<file path="src/rtl/pc_if.sv">
// pc_if: request and response bundle between fetch control and pc_unit
interface pc_if #(parameter int ADDR_W = 32);
  logic stall, br_taken, jmp, jmp_link, jr, jr_ret, exc_req;
  logic [15:0] br_off;
  logic [25:0] jmp_tgt;
  logic [ADDR_W-1:0] jr_tgt;
  logic [ADDR_W-1:0] pc, pc_plus4, epc, badaddr, ras_top;
  logic exc_taken, ras_empty, ras_uflow;
  modport master (
    output stall, br_taken, br_off, jmp, jmp_link, jmp_tgt, jr, jr_ret, jr_tgt, exc_req,
    input  pc, pc_plus4, epc, badaddr, exc_taken, ras_top, ras_empty, ras_uflow
  );
  modport slave (
    input  stall, br_taken, br_off, jmp, jmp_link, jmp_tgt, jr, jr_ret, jr_tgt, exc_req,
    output pc, pc_plus4, epc, badaddr, exc_taken, ras_top, ras_empty, ras_uflow
  );
endinterface

</file>
<file path="src/rtl/pc_unit.sv">
// pc_unit: program counter with next-PC priority select, exception redirect and return-address stack
module pc_unit #(
  parameter int          ADDR_W       = 32,
  parameter logic [31:0] RESET_VECTOR = 32'h0000_0000,
  parameter logic [31:0] EXC_VECTOR   = 32'h0000_0180,
  parameter int          RAS_DEPTH    = 4
) (
  input logic clk,
  input logic rst,
  pc_if.slave bus
);
  localparam int PW = $clog2(RAS_DEPTH);
  localparam int CW = $clog2(RAS_DEPTH + 1);
  logic [ADDR_W-1:0] pc_q, pc_d, epc_q, bad_q, pc_plus4, br_tgt, jmp_tgt;
  logic [ADDR_W-1:0] ras_q [RAS_DEPTH];
  logic [PW-1:0] top_q, top_d;
  logic [CW-1:0] cnt_q, cnt_d;
  logic exc_q, uflow_q, live, jr_bad, exc, pop_req, pop, push, uflow;
  assign pc_plus4 = pc_q + ADDR_W'(4);
  assign br_tgt   = pc_plus4 + {{(ADDR_W-18){bus.br_off[15]}}, bus.br_off, 2'b00};
  assign jmp_tgt  = {pc_plus4[ADDR_W-1:28], bus.jmp_tgt, 2'b00};
  // live: a decode/execute request may act this cycle (no exception, no stall)
  assign live    = !bus.exc_req && !bus.stall;
  assign jr_bad  = live && bus.jr && |bus.jr_tgt[1:0];
  assign exc     = bus.exc_req || jr_bad;
  assign pop_req = live && bus.jr && !jr_bad && bus.jr_ret;
  assign pop     = pop_req && cnt_q != '0;
  assign uflow   = pop_req && cnt_q == '0;
  assign push    = live && !bus.jr && bus.jmp && bus.jmp_link;
  always_comb begin
    pc_d  = exc ? ADDR_W'(EXC_VECTOR) : bus.stall ? pc_q : bus.jr ? bus.jr_tgt :
            bus.jmp ? jmp_tgt : bus.br_taken ? br_tgt : pc_plus4;
    top_d = push ? top_q + PW'(1) : pop ? top_q - PW'(1) : top_q;
    cnt_d = push ? (cnt_q == CW'(RAS_DEPTH) ? cnt_q : cnt_q + CW'(1)) : pop ? cnt_q - CW'(1) : cnt_q;
  end
  always_ff @(posedge clk) begin
    if (rst) begin
      pc_q    <= ADDR_W'(RESET_VECTOR);
      epc_q   <= '0;
      bad_q   <= '0;
      exc_q   <= 1'b0;
      uflow_q <= 1'b0;
      top_q   <= '0;
      cnt_q   <= '0;
    end else begin
      pc_q    <= pc_d;
      exc_q   <= exc;
      uflow_q <= uflow;
      top_q   <= top_d;
      cnt_q   <= cnt_d;
      if (exc) epc_q <= pc_q;
      if (jr_bad) bad_q <= bus.jr_tgt;
      if (push) ras_q[top_d] <= pc_plus4;
    end
  end
  assign bus.pc        = pc_q;
  assign bus.pc_plus4  = pc_plus4;
  assign bus.epc       = epc_q;
  assign bus.badaddr   = bad_q;
  assign bus.exc_taken = exc_q;
  assign bus.ras_empty = cnt_q == '0;
  assign bus.ras_top   = cnt_q == '0 ? '0 : ras_q[top_q];
  assign bus.ras_uflow = uflow_q;
endmodule

</file>
<file path="src/flat_wrapper.sv">
// flat-port wrapper written by rule: the top's interface ports become plain ports
module pc_unit_flat 
#(
  parameter int          ADDR_W       = 32,
  parameter logic [31:0] RESET_VECTOR = 32'h0000_0000,
  parameter logic [31:0] EXC_VECTOR   = 32'h0000_0180,
  parameter int          RAS_DEPTH    = 4
)
  (clk, rst, bus_stall, bus_br_taken, bus_br_off, bus_jmp, bus_jmp_link, bus_jmp_tgt, bus_jr, bus_jr_ret, bus_jr_tgt, bus_exc_req, bus_pc, bus_pc_plus4, bus_epc, bus_badaddr, bus_exc_taken, bus_ras_top, bus_ras_empty, bus_ras_uflow);
  pc_if #(.ADDR_W(ADDR_W)) bus_i ();
  input logic clk;
  input logic rst;
  input wire logic [$bits(bus_i.stall)-1:0] bus_stall;
  input wire logic [$bits(bus_i.br_taken)-1:0] bus_br_taken;
  input wire logic [$bits(bus_i.br_off)-1:0] bus_br_off;
  input wire logic [$bits(bus_i.jmp)-1:0] bus_jmp;
  input wire logic [$bits(bus_i.jmp_link)-1:0] bus_jmp_link;
  input wire logic [$bits(bus_i.jmp_tgt)-1:0] bus_jmp_tgt;
  input wire logic [$bits(bus_i.jr)-1:0] bus_jr;
  input wire logic [$bits(bus_i.jr_ret)-1:0] bus_jr_ret;
  input wire logic [$bits(bus_i.jr_tgt)-1:0] bus_jr_tgt;
  input wire logic [$bits(bus_i.exc_req)-1:0] bus_exc_req;
  output wire logic [$bits(bus_i.pc)-1:0] bus_pc;
  output wire logic [$bits(bus_i.pc_plus4)-1:0] bus_pc_plus4;
  output wire logic [$bits(bus_i.epc)-1:0] bus_epc;
  output wire logic [$bits(bus_i.badaddr)-1:0] bus_badaddr;
  output wire logic [$bits(bus_i.exc_taken)-1:0] bus_exc_taken;
  output wire logic [$bits(bus_i.ras_top)-1:0] bus_ras_top;
  output wire logic [$bits(bus_i.ras_empty)-1:0] bus_ras_empty;
  output wire logic [$bits(bus_i.ras_uflow)-1:0] bus_ras_uflow;
  assign bus_i.stall = bus_stall;
  assign bus_i.br_taken = bus_br_taken;
  assign bus_i.br_off = bus_br_off;
  assign bus_i.jmp = bus_jmp;
  assign bus_i.jmp_link = bus_jmp_link;
  assign bus_i.jmp_tgt = bus_jmp_tgt;
  assign bus_i.jr = bus_jr;
  assign bus_i.jr_ret = bus_jr_ret;
  assign bus_i.jr_tgt = bus_jr_tgt;
  assign bus_i.exc_req = bus_exc_req;
  assign bus_pc = bus_i.pc;
  assign bus_pc_plus4 = bus_i.pc_plus4;
  assign bus_epc = bus_i.epc;
  assign bus_badaddr = bus_i.badaddr;
  assign bus_exc_taken = bus_i.exc_taken;
  assign bus_ras_top = bus_i.ras_top;
  assign bus_ras_empty = bus_i.ras_empty;
  assign bus_ras_uflow = bus_i.ras_uflow;
  pc_unit #(.ADDR_W(ADDR_W), .RESET_VECTOR(RESET_VECTOR), .EXC_VECTOR(EXC_VECTOR), .RAS_DEPTH(RAS_DEPTH)) u_core (.clk(clk), .rst(rst), .bus(bus_i));
endmodule
</file>
<file path="config.mk">
export PLATFORM = asap7
export DESIGN_NAME = pc_unit_flat
export DESIGN_NICKNAME = d
export VERILOG_FILES = /design/src/rtl/pc_if.sv /design/src/rtl/pc_unit.sv /design/src/flat_wrapper.sv
export SDC_FILE = /design/constraint.sdc
export NUM_CORES = 1
export LEC_CHECK = 0
export BUFFER_PORTS_ARGS = -buffer_cell BUFx4_ASAP7_75t_R
export CELL_PAD_IN_SITES_DETAIL_PLACEMENT = 1
export CELL_PAD_IN_SITES_GLOBAL_PLACEMENT = 1
export CORE_MARGIN = 1.2
export CORE_UTILIZATION = 45
export CORNER = BC
export DETAILED_ROUTE_END_ITERATION = 16
export GPL_ROUTABILITY_DRIVEN = 0
export PLACE_DENSITY_LB_ADDON = 0.1
export SLEW_MARGIN = 10
export SYNTH_ARGS = -nofsm -noshare
export SYNTH_HDL_FRONTEND = slang
export SYNTH_SLANG_ARGS = --single-unit
</file>
<file path="constraint.sdc">
# times in ps, capacitances in fF
create_clock -name clk -period 520 [get_ports clk]
set_input_delay 104 -clock clk [delete_from_list [all_inputs] [get_ports clk]]
set_output_delay 104 -clock clk [all_outputs]
set_load 1 [all_outputs]
</file>
==> reports/metrics.cfg, run 1 <==
[cells_and_area]
drive_above_1_share_pct=40.87
areaGrowthSynthToFinish_pct=14.45
layout.filler_cells=2980
diodes=0
num-nets-final=1859
fin_cells=1943

[placement]
quantity_of_i_o_buffers_inserted_on_ports=245
worst_case_setup_slack_after_placement_ps=75.32
place_inst=1896
detailed_place_hpwl_mm=3.825

[min_path]
timing.hold.worst_endpoint=u_core.ras_q[3][28]
timing.hold.worst.class=flop to flop
min_delay_path_depth=2
hold_path_startpoint=u_core.ras_q[3][28]

[power_and_ir_drop]
leakage_power_of_the_design_nw=156.7
power_switching_mw=0.4072
swShare_pct=25.61
pwr-share-seq_pct=46.1
internal-power_mw=1.183
p_total_mw=1.590
power_density_mw_per_mm2=7071
clockPowerShare_pct=34.0
pwr-share-comb_pct=19.8
vdd_ir_drop_max_v=0.002309

[routing]
dr_total_vias=15126
drt_iter0_markers=354
remaining_drc_errors=0
detail-route-antenna-nets=0
drt-pass1-iter-count=5
wl_mm=5.243
drt-vias-per-instance=7.785
route.m4.wl_um=671
avgRoutedWirePerCell_um=2.698
m3_wirelength_mm=2.235
wirelength_m2_mm=2.197

[sta]
whs_ps=45.30
slew_headroom_pct=34.85
layout_min_cycle_time_ps=477.4
totalNegativeSetupSlack_ps=0
setup-violations-final=0
final_hold_violation_count=0
postLayoutSetupSlackWorst_ps=42.56
setup_skew_after_layout_ps=4.983
fin_crit_sh_pct=91.81
max_clock_freq_ghz=2.095
grt_setup_unrepaired=false
slew_viol_final=0
tightestPinTransition_ps=208.5

[floorplan]
die-height_um=23.30
chipWidth_um=23.30
design.core.area_um2=427.7
die-area_um2=542.8
initial_core_util_pct=45.94
ios=246
placement_rows=76

[critical_path]
ff2ff_setup_slack_ps=84
worst_r2r_endpoint=u_core.bus.pc[26]
crit_path_max_fanout=11
timing.critical_path.arrival_ps=373
reg2reg_depth=13
cp_launch_type=flop
worstSetupStartpoint=u_core.bus.pc[11]
reg2reg_from=u_core.bus.pc[3]
worstSetupEndpointType=output pin
worst-endpoint-required_ps=416
critical_path_class=flop to output pin

[clock_tree]
clock_tree_from_tritoncts=built
clock-root-buffer=BUFx4_ASAP7_75t_R
clk_path_buf_depth=3
clkSlewWorstSetupHoldPaths_ps=12
clock_insertion_delay_at_the_later_pin_of_the_skew_report_ps=74
post-cts-setup-buffers=0
hold_buffers_post_cts=0
clock_sinks=231
ctsResizeCount=0
clock_tree.htree_level_count=1
tritoncts.num_buffers=28

[logic_synthesis]
asyncSetResetFlopFracSynth_pct=0
post-synth-top-count-cell=DFFHQNx1_ASAP7_75t_R
synthesis.area_per_instance_um2=0.1224
syn_inst=1606
synth.area.top_cells=DFFHQNx1_ASAP7_75t_R, NAND2x1_ASAP7_75t_R, OA211x2_ASAP7_75t_R
synth.yosys.warnings=1
synth_area_um2=196.5
post_synth_num_cell_types=41
synth_ff_type=DFFHQNx1_ASAP7_75t_R
postSynthRegisterBits=231
post-synth-top-area-fraction_pct=34.28
synth_nets=1691
ys_seq_area_share_pct=34.28
yosysTopAreaCell=DFFHQNx1_ASAP7_75t_R
leading_cell_types_by_count_after_synthesis=DFFHQNx1_ASAP7_75t_R, INVx1_ASAP7_75t_R, NAND2x1_ASAP7_75t_R

[global_routing]
grt_max_degree=64
grt_overflow_total=0
first_global_vias=14121
first_pass_grt_wire_length_mm=7.936
grtUsageTotal_pct=11.42

[run]
max_cap_violations=0

[outcome]
outcome=finished, final reports clean

-- worst max-delay path: stages (launching register included) --
cell,delay (ps)
DFFHQNx1_ASAP7_75t_R,61
OR3x1_ASAP7_75t_R,41
OR3x1_ASAP7_75t_R,43
OR5x1_ASAP7_75t_R,44
OR3x1_ASAP7_75t_R,28
OR2x2_ASAP7_75t_R,19
XNOR2x2_ASAP7_75t_R,32
BUFx4_ASAP7_75t_R,26
-- placed cells by master (no fill, tap or decap), types with 5 or more instances in the layout --
cell                  instances
NOR2x1_ASAP7_75t_R           59
XNOR2x2_ASAP7_75t_R          59
BUFx4_ASAP7_75t_R           248
AND3x1_ASAP7_75t_R           28
AO221x1_ASAP7_75t_R          25
NAND3x1_ASAP7_75t_R           5
BUFx4f_ASAP7_75t_R            7
DFFHQNx1_ASAP7_75t_R        230
OR3x1_ASAP7_75t_R            36
OR4x1_ASAP7_75t_R            18
BUFx2_ASAP7_75t_R             9
NAND2x1_ASAP7_75t_R         190
AO21x1_ASAP7_75t_R          127
OA211x2_ASAP7_75t_R         131
AO22x1_ASAP7_75t_R           35
BUFx8_ASAP7_75t_R            26
OA21x2_ASAP7_75t_R          120
AND4x1_ASAP7_75t_R           11
AO32x1_ASAP7_75t_R            8
INVx1_ASAP7_75t_R           207
BUFx3_ASAP7_75t_R             9
AND2x2_ASAP7_75t_R           69
OR2x2_ASAP7_75t_R            19
AOI21x1_ASAP7_75t_R          13
NOR3x1_ASAP7_75t_R            9
OAI21x1_ASAP7_75t_R          22
OR5x1_ASAP7_75t_R            13
BUFx6f_ASAP7_75t_R            5
-- sequential cells by signal, summed over array words and instances, names as in the netlist --
name / cells
u_core.cnt_q: 3
u_core.bus.epc: 32
u_core.top_q: 2
u_core.bus.badaddr: 32
u_core.ras_q: 128
u_core.bus.ras_uflow: 1
u_core.bus.exc_taken: 1
u_core.bus.pc: 32
-- per-stage QoR --
step | util [%] | area, um2
2_1_floorplan | - | 196.5
3_3_place_gp | 51.07 | 218.4
3_5_place_dp | 51.07 | 218.4
4_1_cts | 52.58 | 224.9
5_1_grt | 52.58 | 224.9
6_report | 52.58 | 224.9
-- how the worst max path moves through the flow --
stage,cells after the start,to,slack [ps]
after global routing,7,bus_pc_plus4[30],27
after detailed placement,15,u_core.bus.pc[26],75
final,7,bus_pc_plus4[30],43
after CTS,7,bus_pc_plus4[30],39
after global placement,15,u_core.bus.pc[26],75
after floorplan,14,u_core.bus.pc[26],114
-- power by group through the flow --
stage | clock network [mW] | registers [mW] | logic, mW
6_report | 0.541 | 0.734 | 0.315
5_1_grt | 0.569 | 0.735 | 0.330
4_1_cts | 0.547 | 0.734 | 0.317
3_5_place_dp | 0 | 0.755 | 0.315
3_3_place_gp | 0 | 0.755 | 0.314
2_1_floorplan | 0 | 0.749 | 0.234
-- layer usage --
metal / GRT usage, % / vias to the layer above / share of wire [%]
M7: 0 / - / 0
M6: 0 / 0 / 0
M5: 1.939 / 0 / 2.6
M4: 5.481 / 147 / 13
M3: 20.55 / 806 / 43
M2: 28.14 / 8379 / 42
M1: - / 5794 / -
-- kinds of logic (layout without fill, tap and decap cells) --
kind of cell	count (synthesis)	count (layout)	share of synthesized area, %
DFF	231	231	34.28
xor gates and xnor gates	67	67	5.498
and+or+nand+nor	465	465	21.71
AOI/OAI and AO/OA	505	505	28.67
buffers and inverters	332	517	9.371
adders and majority gates	6	6	0.4748
-- layout make-up --
| class | instances | area [um2] | area share (%) |
|---|---|---|---|
| flip-flops and latches | 231 | 67.39 | 29.96 |
| repair buffers | 259 | 26.52 | 11.79 |
| well taps | 152 | 4.432 | 1.971 |
| clock inverters | 2 | 0.1458 | 0.06483 |
| clock buffers | 45 | 6.328 | 2.813 |
| inverters | 211 | 9.302 | 4.136 |
| multi-input cells | 1043 | 110.8 | 49.26 |
Power figures use the tool's default switching activity.
==> inputs of run 2 (changes only) <==
--- a/config.mk
+++ b/config.mk
@@ -5,10 +5,10 @@
 export SDC_FILE = /design/constraint.sdc
 export NUM_CORES = 1
 export LEC_CHECK = 0
-export BUFFER_PORTS_ARGS = -buffer_cell BUFx4_ASAP7_75t_R
+export BUFFER_PORTS_ARGS = -buffer_cell BUFx2_ASAP7_75t_R
 export CELL_PAD_IN_SITES_DETAIL_PLACEMENT = 1
 export CELL_PAD_IN_SITES_GLOBAL_PLACEMENT = 1
-export CORE_MARGIN = 1.2
+export CORE_MARGIN = 1.5
 export CORE_UTILIZATION = 45
 export CORNER = BC
 export DETAILED_ROUTE_END_ITERATION = 16
==> reports/metrics.cfg, run 2 (synthesized netlist as in run 1, its figures left out) <==
[critical_path]
worstSetupStartpoint=u_core.bus.pc[11]  ; unchanged
ff2ff_setup_slack_ps=80  ; was 84 ps
cp_launch_type=flop  ; unchanged
timing.critical_path.arrival_ps=370  ; was 373 ps
critical_path_class=flop to output pin  ; unchanged
worst_r2r_endpoint=u_core.bus.pc[26]  ; unchanged
crit_path_max_fanout=11  ; unchanged
reg2reg_from=u_core.bus.pc[3]  ; unchanged
worst-endpoint-required_ps=416  ; about the same
worst_setup_path_endpoint=bus_pc_plus4[30]  ; unchanged
reg2reg_depth=13  ; unchanged
worstSetupEndpointType=output pin  ; unchanged

[placement]
detailed_place_hpwl_mm=3.971  ; was 3.825 mm
worst_case_setup_slack_after_placement_ps=79.66  ; was 75.32 ps
quantity_of_i_o_buffers_inserted_on_ports=245  ; unchanged
place_inst=1901  ; was 1896

[clock_tree]
clock_tree_from_tritoncts=built  ; unchanged
clock-root-buffer=BUFx4_ASAP7_75t_R  ; unchanged
tritoncts.num_buffers=28  ; unchanged
post-cts-setup-buffers=0  ; unchanged
ctsResizeCount=0  ; unchanged
clock_sinks=231  ; unchanged
clock_tree.htree_level_count=1  ; unchanged
clk_path_buf_depth=3  ; unchanged
clkSlewWorstSetupHoldPaths_ps=13  ; was 12 ps
clock_insertion_delay_at_the_later_pin_of_the_skew_report_ps=75  ; was 74 ps
hold_buffers_post_cts=0  ; unchanged

[sta]
layout_min_cycle_time_ps=473.6  ; was 477.4 ps
fin_crit_sh_pct=91.08  ; was 91.81%
setup-violations-final=0  ; unchanged
totalNegativeSetupSlack_ps=0  ; unchanged
final_hold_violation_count=0  ; unchanged
slew_viol_final=0  ; unchanged
max_clock_freq_ghz=2.111  ; was 2.095 GHz
tightestPinTransition_ps=188.4  ; was 208.5 ps
postLayoutSetupSlackWorst_ps=46.38  ; was 42.56 ps
slew_headroom_pct=41.12  ; was 34.85%
setup_skew_after_layout_ps=5.395  ; was 4.983 ps
grt_setup_unrepaired=false  ; unchanged

[floorplan]
placement_rows=76  ; unchanged
design.core.area_um2=427.7  ; unchanged
die-area_um2=571.1  ; was 542.8 um2
die-height_um=23.90  ; was 23.30 um
ios=246  ; unchanged
initial_core_util_pct=45.94  ; unchanged
chipWidth_um=23.90  ; was 23.30 um

[global_routing]
first_pass_grt_wire_length_mm=8.128  ; was 7.936 mm
grt_max_degree=61  ; was 64
grt_overflow_total=0  ; unchanged
grtUsageTotal_pct=11.15  ; was 11.42%
first_global_vias=14213  ; was 14121

[power_and_ir_drop]
pwr-share-seq_pct=46.3  ; was 46.1%
internal-power_mw=1.173  ; was 1.183 mW
clockPowerShare_pct=35.1  ; was 34.0%
p_total_mw=1.585  ; was 1.590 mW
swShare_pct=26.02  ; was 25.61%
pwr-share-comb_pct=18.7  ; was 19.8%
power_switching_mw=0.4124  ; was 0.4072 mW
power_density_mw_per_mm2=7258  ; was 7071 mW/mm2
leakage_power_of_the_design_nw=149.0  ; was 156.7 nW
vdd_ir_drop_max_v=0.002087  ; was 0.002309 V

[routing]
remaining_drc_errors=0  ; unchanged
dr_total_vias=15357  ; was 15126
detail-route-antenna-nets=0  ; unchanged
drt-pass1-iter-count=4  ; was 5
avgRoutedWirePerCell_um=2.791  ; was 2.698 um
drt-vias-per-instance=7.875  ; was 7.785
wl_mm=5.443  ; was 5.243 mm
drt_iter0_markers=352  ; was 354

[cells_and_area]
diodes=0  ; unchanged
most-common-layout-cells=BUFx2_ASAP7_75t_R, DFFHQNx1_ASAP7_75t_R, INVx1_ASAP7_75t_R  ; was BUFx4_ASAP7_75t_R, DFFHQNx1_ASAP7_75t_R, INVx1_ASAP7_75t_R
regMostFlops=u_core.ras_q  ; unchanged
drive_above_1_share_pct=41.10  ; was 40.87%
layout_commonest_cell=BUFx2_ASAP7_75t_R  ; was BUFx4_ASAP7_75t_R
fin_cells=1950  ; was 1943
num-nets-final=1864  ; was 1859
layout.filler_cells=3005  ; was 2980
largest_reg_flops=128  ; unchanged
areaGrowthSynthToFinish_pct=11.16  ; was 14.45%

[outcome]
outcome=finished, final reports clean  ; unchanged

[min_path]
timing.hold.worst.class=flop to flop  ; unchanged
hold_path_startpoint=u_core.ras_q[3][23]  ; was u_core.ras_q[3][28]

[run]
max_cap_violations=0  ; unchanged

run 2: changes by cell type in the layout (fill, tap and decap cells not counted), sizes merged:
cell  previous run  this run
BUF            304       312
INV            213       212
run 2: layer usage:
layer	GRT usage [%]	vias up	wire length, um
M4	5.605	161	740
M7	0	-	0
M2	26.90	8489	2226
M6	0	0	0
M3	20.22	903	2309
M1	-	5804	-
M5	2.096	0	167
run 2: cell type report:
type | count | area, um2 | area share (%)
clock buffer | 48 | 6.634 | 3.037
clock inverter | 1 | 0.07290 | 0.03337
inverter | 211 | 9.302 | 4.258
multi-input combinational | 1043 | 110.8 | 50.72
sequential | 231 | 67.39 | 30.85
tap | 152 | 4.432 | 2.029
timing repair buffer | 264 | 19.81 | 9.071
run 2: metrics by stage:
step	area, um2	util, %	hold slack [ps]
2_1_floorplan	196.5	-	43.65
3_3_place_gp	211.7	49.50	44.68
3_5_place_dp	211.7	49.50	44.87
4_1_cts	218.4	51.07	43.07
5_1_grt	218.4	51.07	41.41
6_report	218.4	51.07	45.26
run 2: worst min-delay path by stage:
stage,endpoint,slack [ps],cells after the start
2_1_floorplan,u_core.ras_q[3][17],44,2
3_5_place_dp,u_core.ras_q[3][8],45,2
4_1_cts,u_core.bus.badaddr[17],43,2
6_report,u_core.ras_q[3][23],45,2
5_1_grt,u_core.bus.badaddr[16],41,2
3_3_place_gp,u_core.ras_q[3][20],45,2
run 2: critical path, stage by stage (launching register included):
cell                  delay (ps)
DFFHQNx1_ASAP7_75t_R          61
OR3x1_ASAP7_75t_R             42
OR3x1_ASAP7_75t_R             43
OR5x1_ASAP7_75t_R             44
OR3x1_ASAP7_75t_R             28
OR2x2_ASAP7_75t_R             19
XNOR2x2_ASAP7_75t_R           32
BUFx2_ASAP7_75t_R             21
run 2: power groups by stage:
stage               clock network (mW)  registers (mW)  logic, mW
floorplan                            0           0.749      0.234
global placement                     0           0.754      0.294
detailed placement                   0           0.755      0.296
CTS                              0.563           0.734      0.297
global route                     0.585           0.734      0.310
finish                           0.556           0.733      0.296
==> inputs of run 3 (changes only) <==
--- a/config.mk
+++ b/config.mk
@@ -14,6 +14,7 @@
 export DETAILED_ROUTE_END_ITERATION = 16
 export GPL_ROUTABILITY_DRIVEN = 0
 export PLACE_DENSITY_LB_ADDON = 0.1
+export SETUP_SLACK_MARGIN = 50.0
 export SLEW_MARGIN = 10
 export SYNTH_ARGS = -nofsm -noshare
 export SYNTH_HDL_FRONTEND = slang
==> reports/metrics.cfg, run 3 (synthesized netlist as in run 1, its figures left out) <==
[sta]
setup-violations-final=0  ; unchanged
setup_skew_after_layout_ps=5.445  ; was 5.395 ps
slew_viol_final=0  ; unchanged
whs_ps=45.29  ; was 45.26 ps
final_hold_violation_count=0  ; unchanged
totalNegativeSetupSlack_ps=0  ; unchanged
slew_headroom_pct=40.13  ; was 41.12%
grt_setup_unrepaired=false  ; unchanged
postLayoutSetupSlackWorst_ps=66.52  ; was 46.38 ps
fin_crit_sh_pct=87.21  ; was 91.08%
tightestPinTransition_ps=191.6  ; was 188.4 ps
max_clock_freq_ghz=2.205  ; was 2.111 GHz
layout_min_cycle_time_ps=453.5  ; was 473.6 ps

[floorplan]
die-height_um=23.90  ; unchanged
initial_core_util_pct=45.94  ; unchanged
chipWidth_um=23.90  ; unchanged
placement_rows=76  ; unchanged
die-area_um2=571.1  ; unchanged
design.core.area_um2=427.7  ; unchanged
ios=246  ; unchanged

[global_routing]
grtUsageTotal_pct=11.15  ; unchanged
grt_overflow_total=0  ; unchanged
grt_max_degree=61  ; unchanged
first_global_vias=14213  ; unchanged
first_pass_grt_wire_length_mm=8.128  ; unchanged

[power_and_ir_drop]
leakage_power_of_the_design_nw=150.0  ; was 149.0 nW
vdd_ir_drop_max_v=0.002089  ; was 0.002087 V
power_density_mw_per_mm2=7245  ; was 7258 mW/mm2

[cells_and_area]
layout.filler_cells=3015  ; was 3005
most-common-layout-cells=BUFx2_ASAP7_75t_R, DFFHQNx1_ASAP7_75t_R, INVx1_ASAP7_75t_R  ; unchanged
final_core_util_pct=51.21  ; was 51.07%
regMostFlops=u_core.ras_q  ; unchanged
areaGrowthSynthToFinish_pct=11.47  ; was 11.16%
largest_reg_flops=128  ; unchanged
drive_above_1_share_pct=41.63  ; was 41.10%
layout_commonest_cell=BUFx2_ASAP7_75t_R  ; unchanged
num-nets-final=1870  ; was 1864
diodes=0  ; unchanged
fin_cells=1956  ; was 1950

[run]
max_cap_violations=0  ; unchanged

[clock_tree]
clock_tree.htree_level_count=1  ; unchanged
clkSlewWorstSetupHoldPaths_ps=12  ; was 13 ps
clock_insertion_delay_at_the_later_pin_of_the_skew_report_ps=75  ; about the same
tritoncts.num_buffers=28  ; unchanged
clock_tree_from_tritoncts=built  ; unchanged
clock-root-buffer=BUFx4_ASAP7_75t_R  ; unchanged
clk_path_buf_depth=3  ; unchanged
clock_sinks=231  ; unchanged

[routing]
drt-vias-per-instance=7.907  ; was 7.875
dr_total_vias=15467  ; was 15357
remaining_drc_errors=0  ; unchanged
wl_mm=5.460  ; was 5.443 mm
drt_iter0_markers=357  ; was 352
detail-route-antenna-nets=0  ; unchanged
avgRoutedWirePerCell_um=2.791  ; about the same
drt-pass1-iter-count=4  ; unchanged

[placement]
place_inst=1901  ; unchanged
quantity_of_i_o_buffers_inserted_on_ports=245  ; unchanged
detailed_place_hpwl_mm=3.971  ; unchanged
worst_case_setup_slack_after_placement_ps=79.66  ; unchanged

[critical_path]
crit_chain=OR5x1, OR3x2, OR5x1, OR3x1, OR3x1, XNOR2x2, BUFx2  ; was OR3x1, OR3x1, OR5x1, OR3x1, OR2x2, XNOR2x2, BUFx2
worstSetupEndpointType=output pin  ; unchanged
worst_path_largest_cell_delay_ps=49  ; was 61 ps
crit_path_max_fanout=9  ; was 11
crit_slowest_cell=DFFHQNx1_ASAP7_75t_R  ; unchanged
cp_launch_type=flop  ; unchanged
critical_path_class=flop to output pin  ; unchanged
timing.critical_path.arrival_ps=349  ; was 370 ps
worst-endpoint-required_ps=416  ; about the same

[outcome]
outcome=finished, final reports clean  ; unchanged

[min_path]
timing.hold.worst.class=flop to flop  ; unchanged

-- run 3: through the flow --
| stage | power, mW | cell area, um2 |
|---|---|---|
| 6_report | 1.587 | 219.1 |
| 5_1_grt | 1.631 | 219.1 |
| 4_1_cts | 1.593 | 218.5 |
| 3_5_place_dp | 1.050 | 211.7 |
| 3_3_place_gp | 1.048 | 211.7 |
| 2_1_floorplan | 0.9829 | 196.5 |
-- run 3: power breakdown --
part	switching [mW]	total [mW]	internal [mW]
clock network	0.250	0.556	0.307
registers	0.0202	0.733	0.713
logic	0.143	0.298	0.155
total	0.413	1.59	1.17
-- run 3: final cells by class --
class / instances / area (um2) / area share, %
timing repair buffer: 270 / 20.34 / 9.285
clock buffer: 48 / 6.634 / 3.028
sequential: 231 / 67.46 / 30.80
tap: 152 / 4.432 / 2.023
inverter: 211 / 9.302 / 4.247
multi-input combinational: 1043 / 110.8 / 50.59
clock inverter: 1 / 0.07290 / 0.03328
-- run 3: final timing paths --
check,to,start,slack (ps),depth (start not counted)
min reg2reg,u_core.ras_q[3][23],u_core.ras_q[3][23],45,2
max,bus_pc_plus4[31],u_core.bus.pc[4],67,7
min,u_core.ras_q[3][23],u_core.ras_q[3][23],45,2
max reg2reg,u_core.bus.pc[26],u_core.bus.pc[4],85,13
-- run 3: layer usage --
layer / wire, um / global-route usage (%) / share of wire [%]
M2: 2245 / 26.90 / 41
M3: 2314 / 20.22 / 42
M4: 732 / 5.605 / 13
M5: 168 / 2.096 / 3.1
M6: 0 / 0 / 0
M7: 0 / 0 / 0
-- run 3: timing repair --
action,CTS,global route
gates resized for setup,2,4
setup endpoints to repair,3,3
pin swaps,0,1
setup buffers,0,6
hold buffers,0,0
-- run 3: worst max-delay path, delay by kind of cell (launching register included) --
family	cells	cell delay [ps]
xor gates and xnor gates	1	30
buffers and inverters	1	18
DFF	1	49
and+or+nand+nor	5	174
